$ cat config.mk
export PLATFORM = asap7
export DESIGN_NAME = mult_div_unit
export DESIGN_NICKNAME = d
export VERILOG_FILES = /design/src/rtl/mult_div_pkg.sv /design/src/rtl/div_restore_step.sv /design/src/rtl/mult_div_unit.sv
export SDC_FILE = /design/constraint.sdc
export NUM_CORES = 1
export LEC_CHECK = 0
export ABC_AREA = 0
export BUFFER_PORTS_ARGS = -buffer_cell BUFx2_ASAP7_75t_R
export CAP_MARGIN = 30
export CORE_UTILIZATION = 40
export CORNER = TC
export CTS_BUF_LIST = BUFx8_ASAP7_75t_R
export DETAILED_ROUTE_END_ITERATION = 6
export SLEW_MARGIN = 5
export SYNTH_ARGS = -nofsm -noshare
export SYNTH_HDL_FRONTEND = slang
export SYNTH_SLANG_ARGS = --single-unit
export TNS_END_PERCENT = 100
$ cat constraint.sdc
# times in ps, capacitances in fF
create_clock -name clk -period 810 [get_ports clk]
set_input_delay 40.5 -clock clk [delete_from_list [all_inputs] [get_ports clk]]
set_output_delay 40.5 -clock clk [all_outputs]
set_load 1 [all_outputs]
$ cat src/rtl/mult_div_pkg.sv
// Shared definitions for the iterative multiply/divide unit.
//   state_t      : FSM state encoding (IDLE, MULT, DIV, DONE)
//   ITER_DEFAULT : default iteration count (one bit per iteration)
//   ACC_W        : width of the full product / {hi,lo} result pair
package mult_div_pkg;

   typedef enum logic [1:0] {
      S_IDLE = 2'd0,
      S_MULT = 2'd1,
      S_DIV  = 2'd2,
      S_DONE = 2'd3
   } state_t;

   localparam int unsigned ITER_DEFAULT = 32;
   localparam int unsigned ACC_W        = 64;

endpackage

$ cat src/rtl/div_restore_step.sv
// One restoring-division iteration on unsigned magnitudes (purely combinational).
//   rem_in   : partial remainder, always < divisor
//   quo_in   : dividend bits still to be shifted in (MSB first), quotient bits at LSB
//   divisor  : divisor magnitude (non-zero)
//   rem_out  : partial remainder after this step
//   quo_out  : quo_in shifted left with the new quotient bit at bit 0
module div_restore_step (
   input  logic [31:0] rem_in,
   input  logic [31:0] quo_in,
   input  logic [31:0] divisor,
   output logic [31:0] rem_out,
   output logic [31:0] quo_out
);

   logic [32:0] shifted;
   logic        fits;

   always_comb begin
      shifted = {rem_in, quo_in[31]};
      fits    = (shifted >= {1'b0, divisor});
      // When the trial subtract fits, the result is below the divisor, so it
      // fits in 32 bits and the modulo-2^32 difference is exact.
      rem_out = fits ? (shifted[31:0] - divisor) : shifted[31:0];
      quo_out = {quo_in[30:0], fits};
   end

endmodule

$ cat src/rtl/mult_div_unit.sv
// Iterative signed 32x32 multiply (radix-2 Booth) and signed divide (restoring
// on magnitudes), one iteration per clock.
//   clk, reset             : clock, synchronous active-high reset
//   start_mult, start_div  : one-cycle requests, accepted only in IDLE (mult wins)
//   a, b                   : operands, latched when a start is accepted
//   hi, lo                 : mult {hi,lo} = a*b; div lo = quotient, hi = remainder
//   busy                   : high while iterating
//   done                   : one-cycle completion pulse
//   div_zero               : last accepted divide had b == 0
module mult_div_unit
   import mult_div_pkg::*;
#(
   parameter int unsigned ITER = ITER_DEFAULT
) (
   input  logic        clk,
   input  logic        reset,
   input  logic        start_mult,
   input  logic        start_div,
   input  logic [31:0] a,
   input  logic [31:0] b,
   output logic [31:0] hi,
   output logic [31:0] lo,
   output logic        busy,
   output logic        done,
   output logic        div_zero
);

   localparam int unsigned      CNT_W = (ITER > 1) ? $clog2(ITER) : 1;
   localparam logic [CNT_W-1:0] LAST  = CNT_W'(ITER - 1);

   state_t           state;
   logic [CNT_W-1:0] count;
   logic [32:0]      acc_hi;   // Booth partial product (33b, sign-extended) or remainder
   logic [31:0]      acc_lo;   // Booth multiplier bits or dividend/quotient bits
   logic             booth_q;  // Booth q(-1) bit
   logic [32:0]      mcand;    // sign-extended multiplicand
   logic [31:0]      divisor;  // divisor magnitude
   logic             neg_q;
   logic             neg_r;

   logic [32:0]      booth_sum;
   logic [32:0]      booth_hi_next;
   logic [31:0]      booth_lo_next;
   logic [ACC_W-1:0] product;
   logic [31:0]      div_rem;
   logic [31:0]      div_quo;
   logic [31:0]      abs_a;
   logic [31:0]      abs_b;

   always_comb begin
      booth_sum = acc_hi;
      case ({acc_lo[0], booth_q})
         2'b01:   booth_sum = acc_hi + mcand;
         2'b10:   booth_sum = acc_hi - mcand;
         default: booth_sum = acc_hi;
      endcase
      // Arithmetic right shift of {sum, multiplier, q(-1)} by one.
      booth_hi_next = {booth_sum[32], booth_sum[32:1]};
      booth_lo_next = {booth_sum[0], acc_lo[31:1]};
      product       = {booth_hi_next[31:0], booth_lo_next};
      abs_a         = a[31] ? (32'd0 - a) : a;
      abs_b         = b[31] ? (32'd0 - b) : b;
   end

   div_restore_step u_div_step (
      .rem_in  (acc_hi[31:0]),
      .quo_in  (acc_lo),
      .divisor (divisor),
      .rem_out (div_rem),
      .quo_out (div_quo)
   );

   always_ff @(posedge clk) begin
      if (reset) begin
         state    <= S_IDLE;
         count    <= '0;
         acc_hi   <= '0;
         acc_lo   <= '0;
         booth_q  <= 1'b0;
         mcand    <= '0;
         divisor  <= '0;
         neg_q    <= 1'b0;
         neg_r    <= 1'b0;
         hi       <= '0;
         lo       <= '0;
         busy     <= 1'b0;
         done     <= 1'b0;
         div_zero <= 1'b0;
      end else begin
         done <= 1'b0;
         case (state)
            S_IDLE: begin
               if (start_mult) begin
                  count    <= '0;
                  div_zero <= 1'b0;
                  acc_hi   <= '0;
                  acc_lo   <= b;
                  booth_q  <= 1'b0;
                  mcand    <= {a[31], a};
                  busy     <= 1'b1;
                  state    <= S_MULT;
               end else if (start_div) begin
                  count   <= '0;
                  acc_hi  <= '0;
                  acc_lo  <= abs_a;
                  divisor <= abs_b;
                  neg_q   <= a[31] ^ b[31];
                  neg_r   <= a[31];
                  if (b == '0) begin
                     div_zero <= 1'b1;
                     done     <= 1'b1;
                     state    <= S_DONE;
                  end else begin
                     div_zero <= 1'b0;
                     busy     <= 1'b1;
                     state    <= S_DIV;
                  end
               end
            end
            S_MULT: begin
               acc_hi  <= booth_hi_next;
               acc_lo  <= booth_lo_next;
               booth_q <= acc_lo[0];
               count   <= count + CNT_W'(1);
               if (count == LAST) begin
                  hi    <= product[ACC_W-1:32];
                  lo    <= product[31:0];
                  busy  <= 1'b0;
                  done  <= 1'b1;
                  state <= S_DONE;
               end
            end
            S_DIV: begin
               acc_hi <= {1'b0, div_rem};
               acc_lo <= div_quo;
               count  <= count + CNT_W'(1);
               if (count == LAST) begin
                  lo    <= neg_q ? (32'd0 - div_quo) : div_quo;
                  hi    <= neg_r ? (32'd0 - div_rem) : div_rem;
                  busy  <= 1'b0;
                  done  <= 1'b1;
                  state <= S_DONE;
               end
            end
            S_DONE: state <= S_IDLE;
            default: state <= S_IDLE;
         endcase
      end
   end

endmodule
==> results of run 1 <==
-- where the power goes --
group | switching, mW | internal (mW)
Combinational | 1.65 | 1.48
Clock | 0.130 | 0.152
Sequential | 0.147 | 0.410
-- kinds of logic (layout without fill, tap and decap cells) --
group           after synthesis  count (layout)  share of synthesized area
compound gates              935             935                      0.346
xor+xnor                    256             256                      0.126
fa+ha+maj                    30              30                     0.0126
buf+inv                     419             472                     0.0759
flops                       206             206                      0.185
simple gates                886             886                      0.254
-- metrics by stage --
stage | hold WS (ps) | instance area, um2 | power, mW | setup WS [ps]
after detailed placement | 57.2 | 330 | 3.63 | 114
after floorplan | 50.7 | 325 | 3.24 | 188
after CTS | 0.376 | 341 | 3.91 | 108
final | 5.23 | 341 | 3.97 | 99.2
after global routing | 0.438 | 341 | 4.06 | 80.8
after global placement | 57.1 | 330 | 3.61 | 122
-- per-layer routing --
layer / up-vias / track usage / share of wire
M1: 10000 / - / -
M5: 6 / 0.0240 / 0.027
M2: 16000 / 0.322 / 0.38
M6: 0 / 0 / 0.00028
M3: 2343 / 0.266 / 0.47
M7: - / 0 / 0
M4: 223 / 0.0332 / 0.12
-- area by class of cell --
cell class / count / area, um2 / share of cell area
flip-flops and latches: 206 / 60.1 / 0.176
clock buffers: 35 / 6.12 / 0.0180
inverters: 204 / 8.95 / 0.0262
well taps: 263 / 7.67 / 0.0225
multi-input cells: 2107 / 240 / 0.705
repair buffers: 216 / 16.6 / 0.0487
clock inverters: 17 / 1.24 / 0.00363
-- worst paths after layout --
| check | from | to | depth (start not counted) |
|---|---|---|---|
| setup / recovery | mcand[0]$_SDFFE_PP0P_ | acc_hi[30]$_SDFFE_PP0P_ | 13 |
| hold / removal | a[16] | mcand[16]$_SDFFE_PP0P_ | 3 |
| hold reg to reg | lo[22]$_SDFFE_PP0P_ | lo[22]$_SDFFE_PP0P_ | 1 |
| setup reg to reg | mcand[0]$_SDFFE_PP0P_ | acc_hi[30]$_SDFFE_PP0P_ | 13 |
-- critical path, delay by kind of cell, from the launching register on --
kind,cells,cell delay (ps)
AND/OR/NAND/NOR,6,346
AO/OA/AOI/OAI,6,238
flip-flops,1,76
XOR/XNOR,1,29
-- state kept, by name, indices dropped and copies added, names as in the netlist --
name	cells
neg_r	1
busy	1
lo	32
mcand	32
hi	32
acc_lo	32
done	1
acc_hi	33
divisor	32
div_zero	1
state	2
count	5
booth_q	1
neg_q	1
-- Yosys cell counts (53+ instances only) --
master	instances
NOR2x1	53
OR3x1	118
OR4x1	57
OAI21x1	67
INVx1	204
AO21x1	200
OA21x2	131
OR2x2	60
AND2x2	170
OA211x2	229
XNOR2x2	203
NAND2x1	206
BUFx2	210
AO221x1	58
DFFHQNx1	206
AND4x1	57
AND3x1	96
-- layout by cell type, fill, tap and decap left out, types with 4 or more instances in the layout --
cell type  instances
AND5x1            24
XOR2x2            51
AO221x1           58
DFFHQNx1         206
AOI22x1            6
INVx2              5
AND3x1            96
OA31x2            19
OR3x1            118
OAI22x1           17
XNOR2x2          203
NOR3x1            12
OR5x1             17
AOI211x1          39
BUFx6f             4
OA222x2            4
OAI21x1           67
INVx1            211
OA211x2          229
NAND2x1          206
OR2x2             60
AO31x2            12
BUFx3             31
AO22x1            25
MAJx2             28
AND2x2           170
OR4x1             57
AND4x1            57
AO32x1            51
BUFx2            180
AOI21x1           39
NOR2x1            53
OA21x2           131
OA22x2            13
AO21x1           199
AO211x2            9
BUFx8             35
AOI221x1          11
NAND3x1           14
==> results.json, run 1 <==
{
  "async_flop_share": 0,
  "wl_m2_um": 4070,
  "drtPass1Iterations": 4,
  "cts_resized": 0,
  "vias": 28700,
  "endpoint_kind": "flop",
  "clock_skew_ps": 10.2,
  "ys_seq_area_frac": 0.185,
  "clkSinkCount": 206,
  "viasPerCell": 9.40,
  "grt_pass1_vias": 24000,
  "synth_area_leaders": "DFFHQNx1, XNOR2x2, OA211x2, NAND2x1, AO21x1",
  "die_h_um": 30.5,
  "final_cells": 3048,
  "outcome": "completed",
  "dp.cells": 2950,
  "maxSlewViolCount": 0,
  "hold_buffers": 46,
  "path_cells": "AND4x1 -> AND5x1 -> AOI211x1 -> NOR3x1 -> OR2x2 -> AND5x1 -> AOI22x1 -> OA211x2 -> OA211x2 -> OR4x1 -> XNOR2x2 -> AO221x1 -> OA211x2",
  "clk_latency_ps": 93,
  "ios": 135,
  "finalSetupViolCount": 0,
  "max_slew_margin": 0.188,
  "worstMarginPinSlew_ps": 260,
  "gr-usage-all-layers": 0.133,
  "hpwlAfterDp_um": 8300,
  "drc_errors": 0,
  "gp_congestion": 0.645,
  "synth.distinct_cells": 42,
  "critPathLaunchType": "flop",
  "hold_class": "in2reg",
  "cp.arrival_ps": 791,
  "cts_setup_buffers": 0,
  "period_minus_slack_ps": 711,
  "period_share": 0.877,
  "die_width_um": 30.5,
  "fmax_mhz": 1410,
  "wl_m4_um": 1320,
  "rows": 105,
  "drive_gt1_frac": 0.430,
  "cap_violations": 0,
  "post_drt_wl_per_cell_um": 3.54,
  "r2r_slack_ps": 99,
  "core_um2": 807,
  "root_buffer": "BUFx8",
  "wl_um": 10800,
  "grt_pass1_wl_um": 15200,
  "nets": 2833,
  "cp_slowest_stage_delay_ps": 108,
  "rsz0062_at_grt": "no",
  "portBuffers": 134,
  "worstSetupPathType": "reg2reg",
  "ctsHtreeMaxLevel": 1,
  "netlist.area_leader.share": 0.185,
  "start_util": 0.403,
  "critPathRequiredTime_ps": 890,
  "postSynthCellCount": 2732,
  "syn_area_um2": 325,
  "grt_max_degree": 104,
  "yosys_warnings": 1,
  "wl_m3_um": 5100,
  "crit_fanout": 15,
  "cellPowerDensity_mw_per_mm2": 11600,
  "synth-seq-cells": 206,
  "antenna_cells": 0,
  "netlist.top_cell.by_area": "DFFHQNx1",
  "vdd_drop_max_mv": 4.17,
  "slowest_stage": "AND5x1",
  "die_area_um2": 931,
  "clockBufferDepth": 3,
  "power.leakage_nw": 295,
  "grt-ovfl-total": 0,
  "ys.flop_type": "DFFHQNx1",
  "final_antenna_net_count": 0,
  "cp_common_cell": "OA211x2",
  "synthToLayoutAreaGrowth_pct": 4.91,
  "fin_setup_tns_ps": 0,
  "hold_viol": 0,
  "drt_iter0_drc": 878,
  "cts_buffers": 28,
  "postSynthAreaPerCell_um2": 0.119,
  "clk_pin_slew_ps": 16,
  "fillers": 4089,
  "tritoncts": "built",
  "utilization": 0.423,
  "syn-num-nets": 2802
}
(Power assumes the default switching activity.)
==> run 2, diff against run 1 <==
- BUFFER_PORTS_ARGS: -buffer_cell BUFx2_ASAP7_75t_R -> default
- DONT_BUFFER_PORTS: default -> 1
==> run 2 against run 1 <==
Net effect: sequential share of layout area is 0.11 points higher; design area down 0.63%; total power rose by 0.74%; setup slack got worse by 11 ps; critical endpoint unchanged; register-to-register slack got worse by 11 ps; clock power up 3%; first-iteration DRC count fell by 16%; sequential power decreased by 2%; clock skew decreased by 1.1 ps; combinational power about the same; the flow now finishes with violations (max-slew violations); critical path depth is the same; critical path type unchanged; global-route usage grew 0.47 points.
==> results.json, run 2 (same netlist as run 1, synthesis figures left out) <==
{
  "combPwrFrac": 0.791,
  "holdPathStages": 3,
  "hpwlAfterDp_um": 8370,
  "p_sw_frac": 0.484,
  "period_share": 0.891,
  "wl_m4_um": 1760,
  "wl_m2_um": 3940,
  "clock_skew_ps": 9.14,
  "critPathRequiredTime_ps": 889,
  "post_drt_wl_per_cell_um": 3.70,
  "p_switching_mw": 1.93,
  "final_antenna_net_count": 0,
  "final_common_cell": "OA211x2",
  "p_seq_frac": 0.137,
  "root_buffer": "BUFx8",
  "path_cells": "AND4x1 -> AND5x1 -> AOI211x1 -> NOR3x1 -> OR2x2 -> AND5x1 -> AOI22x1 -> OA211x2 -> OA211x2 -> OR4x1 -> XNOR2x2 -> AO221x1 -> OA211x2",
  "violations": "max-slew violations",
  "tritoncts": "built",
  "min_to": "mcand[24]$_SDFFE_PP0P_",
  "largest_reg_flops": 33,
  "fin_setup_tns_ps": 0,
  "die_width_um": 30.5,
  "vdd_drop_max_mv": 3.68,
  "cts_resized": 0,
  "worstSetupStartpoint": "mcand[1]$_SDFFE_PP0P_",
  "max_slew_margin": -0.0155,
  "core_um2": 807,
  "outcome": "finished, violations left",
  "portBuffers": 0,
  "hold_viol": 0,
  "synthToLayoutAreaGrowth_pct": 4.25,
  "gp_congestion": 0.653,
  "pwr-share-clk": 0.073,
  "r2r_slack_ps": 88,
  "power.leakage_nw": 291,
  "grt_pass1_wl_um": 15500,
  "cell_internal_pwr_mw": 2.06,
  "slowest_stage": "AND5x1",
  "period_minus_slack_ps": 722,
  "clkSinkCount": 206,
  "worstSetupPathType": "reg2reg",
  "fmax_mhz": 1380,
  "worstRegToRegCells": 13,
  "endpoint_kind": "flop",
  "clk_pin_slew_ps": 16,
  "antenna_cells": 0,
  "grt_max_degree": 131,
  "rows": 105,
  "grt-ovfl-total": 0,
  "cap_violations": 0,
  "die_h_um": 30.5,
  "maxSlewViolCount": 23,
  "cp.arrival_ps": 802,
  "gr-usage-all-layers": 0.138,
  "clk_latency_ps": 93,
  "cp_slowest_stage_delay_ps": 109,
  "reg2reg_from": "mcand[1]$_SDFFE_PP0P_",
  "r2r-end": "acc_hi[30]$_SDFFE_PP0P_",
  "clockBufferDepth": 3,
  "worstMarginPinSlew_ps": 325,
  "worst_hold_slack_ps": 5.32,
  "nets": 2800,
  "cp_common_cell": "OA211x2",
  "drive_gt1_frac": 0.423,
  "finalSetupViolCount": 0,
  "die_area_um2": 931,
  "min_from": "a[24]",
  "drc_errors": 0,
  "top_register": "acc_hi",
  "drt_iter0_drc": 741,
  "hold_class": "in2reg",
  "viasPerCell": 9.48,
  "ctsHtreeMaxLevel": 1,
  "ios": 135,
  "wl_m3_um": 5160,
  "vias": 28600,
  "rsz0062_at_grt": "no",
  "critPathLaunchType": "flop",
  "start_util": 0.403,
  "cellPowerDensity_mw_per_mm2": 11800,
  "drtPass1Iterations": 5,
  "wl_um": 11200,
  "final_cell_mix": "OA211x2, INVx1, NAND2x1, DFFHQNx1, XNOR2x2",
  "grt_pass1_vias": 23900,
  "cts_buffers": 28,
  "crit_fanout": 15
}
==> run 2: cell count changes in the layout (fill, tap and decap cells not counted), moves of 3 or more <==
cell,previous run,this run
INVx2,5,1
BUFx2,180,133
BUFx3,31,47
BUFx8,35,38
==> run 2: critical path: cells and delay by family, from the launching register on <==
| kind | cells | cell delay (ps) |
|---|---|---|
| compound gates | 6 | 240 |
| flops | 1 | 77 |
| simple gates | 6 | 350 |
| xor+xnor | 1 | 29 |
==> run 2: timing repair <==
item                                    CTS  global route
hold buffers                            132             1
setup buffers                             0             0
endpoints found under the hold margin   105             1
endpoints found under the setup margin    0             0
==> run 2: power by group through the flow <==
stage | Sequential, mW | Combinational, mW | Clock (mW)
after global routing | 0.550 | 3.24 | 0.301
after CTS | 0.543 | 3.11 | 0.290
after floorplan | 0.469 | 2.77 | 0
after global placement | 0.552 | 3.06 | 0
after detailed placement | 0.553 | 3.07 | 0
final | 0.545 | 3.16 | 0.291
==> run 2: per-layer routing <==
metal,part of all wire,global-route usage,vias up
M7,0,0,-
M4,0.16,0.0591,239
M5,0.026,0.0229,2
M6,0,0,0
M1,-,-,9977
M2,0.35,0.318,15700
M3,0.46,0.270,2641
==> run 2: layout make-up <==
cell class,instances,area (um2)
fillers,4051,468
multi-input cells,2107,240
flip-flops and latches,206,60.1
repair buffers,183,14.2
inverters,204,8.94
well taps,263,7.67
clock buffers,38,6.65
clock inverters,12,0.962
==> run 2: through the flow <==
| stage | total power [mW] | cell area, um2 | setup slack, ps | utilization | cells |
|---|---|---|---|---|---|
| floorplan | 3.24 | 325 | 188 | - | 2732 |
| global placement | 3.61 | 322 | 120 | 0.399 | 2830 |
| detailed placement | 3.62 | 322 | 110 | 0.399 | 2830 |
| CTS | 3.94 | 339 | 107 | 0.420 | 3012 |
| global route | 4.09 | 339 | 81.2 | 0.420 | 3013 |
| finish | 3.99 | 339 | 88.0 | 0.420 | 3013 |
==> run 2: worst max path at each step <==
stage | depth (start not counted) | to | slack (ps)
global placement | 14 | hi[26]$_SDFFE_PP0P_ | 120
detailed placement | 14 | hi[26]$_SDFFE_PP0P_ | 110
finish | 13 | acc_hi[30]$_SDFFE_PP0P_ | 88
global route | 14 | hi[26]$_SDFFE_PP0P_ | 81
floorplan | 16 | hi[25]$_SDFFE_PP0P_ | 188
CTS | 14 | hi[26]$_SDFFE_PP0P_ | 107
==> run 3, diff against run 2 <==
- PLACE_DENSITY: default -> 0.54
- SKIP_LAST_GASP: default -> 1
- SLEW_MARGIN: 5 -> 20
==> run 3 against run 2 <==
Net effect: the flow now finishes without violations; cell count increased by 0.50%; register-to-register slack got worse by 16 ps; worst hold slack got worse by 1.6 ps; total power about the same; design area increased by 0.32%; sequential cell count unchanged; critical path type unchanged; critical endpoint is now hi[26]$_SDFFE_PP0P_.
==> results.json, run 3 (same netlist as run 1, synthesis figures left out) <==
{
  "grt_max_degree": 131,
  "holdPathStages": 4,
  "cts_setup_buffers": 0,
  "ios": 135,
  "cp_slowest_stage_delay_ps": 77,
  "viasPerCell": 9.39,
  "p_switching_mw": 1.95,
  "drive_gt1_frac": 0.426,
  "cell_internal_pwr_mw": 2.05,
  "finalSetupViolCount": 0,
  "hold_viol": 0,
  "drt_iter0_drc": 800,
  "p_seq_frac": 0.134,
  "grt_pass1_vias": 23700,
  "dp.cells": 2836,
  "cts_resized": 0,
  "rows": 105,
  "final_cell_mix": "OA211x2, INVx1, NAND2x1, DFFHQNx1, XNOR2x2",
  "fillers": 4191,
  "drtPass1Iterations": 4,
  "r2r-end": "hi[26]$_SDFFE_PP0P_",
  "critPathRequiredTime_ps": 893,
  "hold_buffers": 138,
  "max_slew_margin": 0.227,
  "grt-ovfl-total": 0,
  "cts_buffers": 29,
  "drc_errors": 0,
  "period_minus_slack_ps": 738,
  "start_util": 0.403,
  "worstMarginPinSlew_ps": 247,
  "pwr-share-clk": 0.066,
  "final_cells": 3028,
  "tritoncts": "built",
  "r2r_slack_ps": 72,
  "post_drt_wl_per_cell_um": 3.78,
  "synthToLayoutAreaGrowth_pct": 4.58,
  "pre_cts_ws_ps": 91.0,
  "gp_congestion": 0.645,
  "die_h_um": 30.5,
  "top_register": "acc_hi",
  "reg2reg_from": "acc_hi[11]$_SDFFE_PP0P_",
  "endpoint_kind": "flop",
  "final_antenna_net_count": 0,
  "crit_family": "compound AO/OA/AOI/OAI gates",
  "root_buffer": "BUFx8",
  "maxSlewViolCount": 0,
  "cp.arrival_ps": 821,
  "clkSinkCount": 206,
  "vias": 28400,
  "wl_um": 11500,
  "clk_pin_slew_ps": 17,
  "cap_violations": 0,
  "worstSetupStartpoint": "acc_hi[11]$_SDFFE_PP0P_",
  "clk_latency_ps": 92,
  "die_area_um2": 931,
  "nets": 2817,
  "crit_fanout": 27,
  "combPwrFrac": 0.800,
  "ctsHtreeMaxLevel": 1,
  "cp-endpoint": "hi[26]$_SDFFE_PP0P_",
  "power.leakage_nw": 293,
  "hold_class": "in2reg",
  "outcome": "completed",
  "fin_setup_tns_ps": 0,
  "critPathLaunchType": "flop",
  "slowest_stage": "DFFHQNx1",
  "worstSetupPathType": "reg2reg",
  "p_sw_frac": 0.487,
  "die_width_um": 30.5,
  "crit_cells": 14,
  "setup_ws_ps": 71.6,
  "vdd_drop_max_mv": 4.12,
  "critPathBufInv": 2,
  "largest_reg_flops": 33,
  "hpwlAfterDp_um": 8580,
  "portBuffers": 0,
  "worstRegToRegCells": 14,
  "rsz0062_at_grt": "no",
  "core_um2": 807,
  "gr-usage-all-layers": 0.142,
  "period_share": 0.912,
  "clockBufferDepth": 3,
  "grt_pass1_wl_um": 16000,
  "antenna_cells": 0,
  "cellPowerDensity_mw_per_mm2": 11800,
  "path_cells": "INVx1 -> AO22x1 -> AO32x1 -> AO22x1 -> AOI211x1 -> AND3x1 -> BUFx6f -> OA211x2 -> NOR2x1 -> AND5x2 -> AND3x1 -> AO21x1 -> XNOR2x2 -> AO222x2",
  "clock_skew_ps": 7.43,
  "fmax_mhz": 1350,
  "final_common_cell": "OA211x2"
}
-- run 3: changes by cell type in the layout (fill, tap and decap cells not counted), moves of 2 or more --
cell and change:
BUFx8 -6, BUFx12f +2, INVx2 +3, BUFx3 +5
BUFx2 +7, INVx1 +2
-- run 3: layer usage --
layer	routed length, um	GRT usage
M7	0	0
M6	0	0
M5	232	0.0167
M4	1510	0.0534
M3	5290	0.278
M2	4430	0.340
-- run 3: worst min path at each step --
stage | end | start
2_1_floorplan | hi[19]$_SDFFE_PP0P_ | hi[19]$_SDFFE_PP0P_
3_3_place_gp | lo[0]$_SDFFE_PP0P_ | reset
3_5_place_dp | lo[0]$_SDFFE_PP0P_ | reset
4_1_cts | divisor[30]$_SDFFE_PP0P_ | b[30]
5_1_grt | mcand[26]$_SDFFE_PP0P_ | a[26]
6_report | divisor[30]$_SDFFE_PP0P_ | b[30]
-- run 3: layout make-up --
| class | instances | area [um2] | area share |
|---|---|---|---|
| Sequential cell | 206 | 60.1 | 0.177 |
| Tap cell | 263 | 7.67 | 0.0226 |
| Timing Repair Buffer | 199 | 16.4 | 0.0481 |
| Multi-Input combinational cell | 2107 | 240 | 0.707 |
| Clock buffer | 32 | 5.60 | 0.0165 |
| Inverter | 204 | 8.95 | 0.0263 |
| Clock inverter | 17 | 0.962 | 0.00283 |
-- run 3: through the flow --
step,hold WS (ps),instance area (um2),utilization,total power [mW]
after floorplan,50.7,325,-,3.24
final,3.72,340,0.421,4.00
after detailed placement,41.0,322,0.399,3.65
after CTS,0.151,339,0.420,3.94
after global placement,40.3,322,0.399,3.65
after global routing,0.357,340,0.421,4.11
-- run 3: power by group through the flow --
stage                     Clock [mW]  Sequential, mW  Combinational [mW]
after floorplan                    0           0.469                2.77
after global placement             0           0.542                3.11
after detailed placement           0           0.543                3.11
after CTS                      0.265           0.533                3.14
after global routing           0.275           0.540                3.29
final                          0.265           0.536                3.20
-- run 3: worst min-delay path: stages --
cell and delay, ps:
INVx1 7, AOI21x1 8, OR3x1 15, OA211x2 22
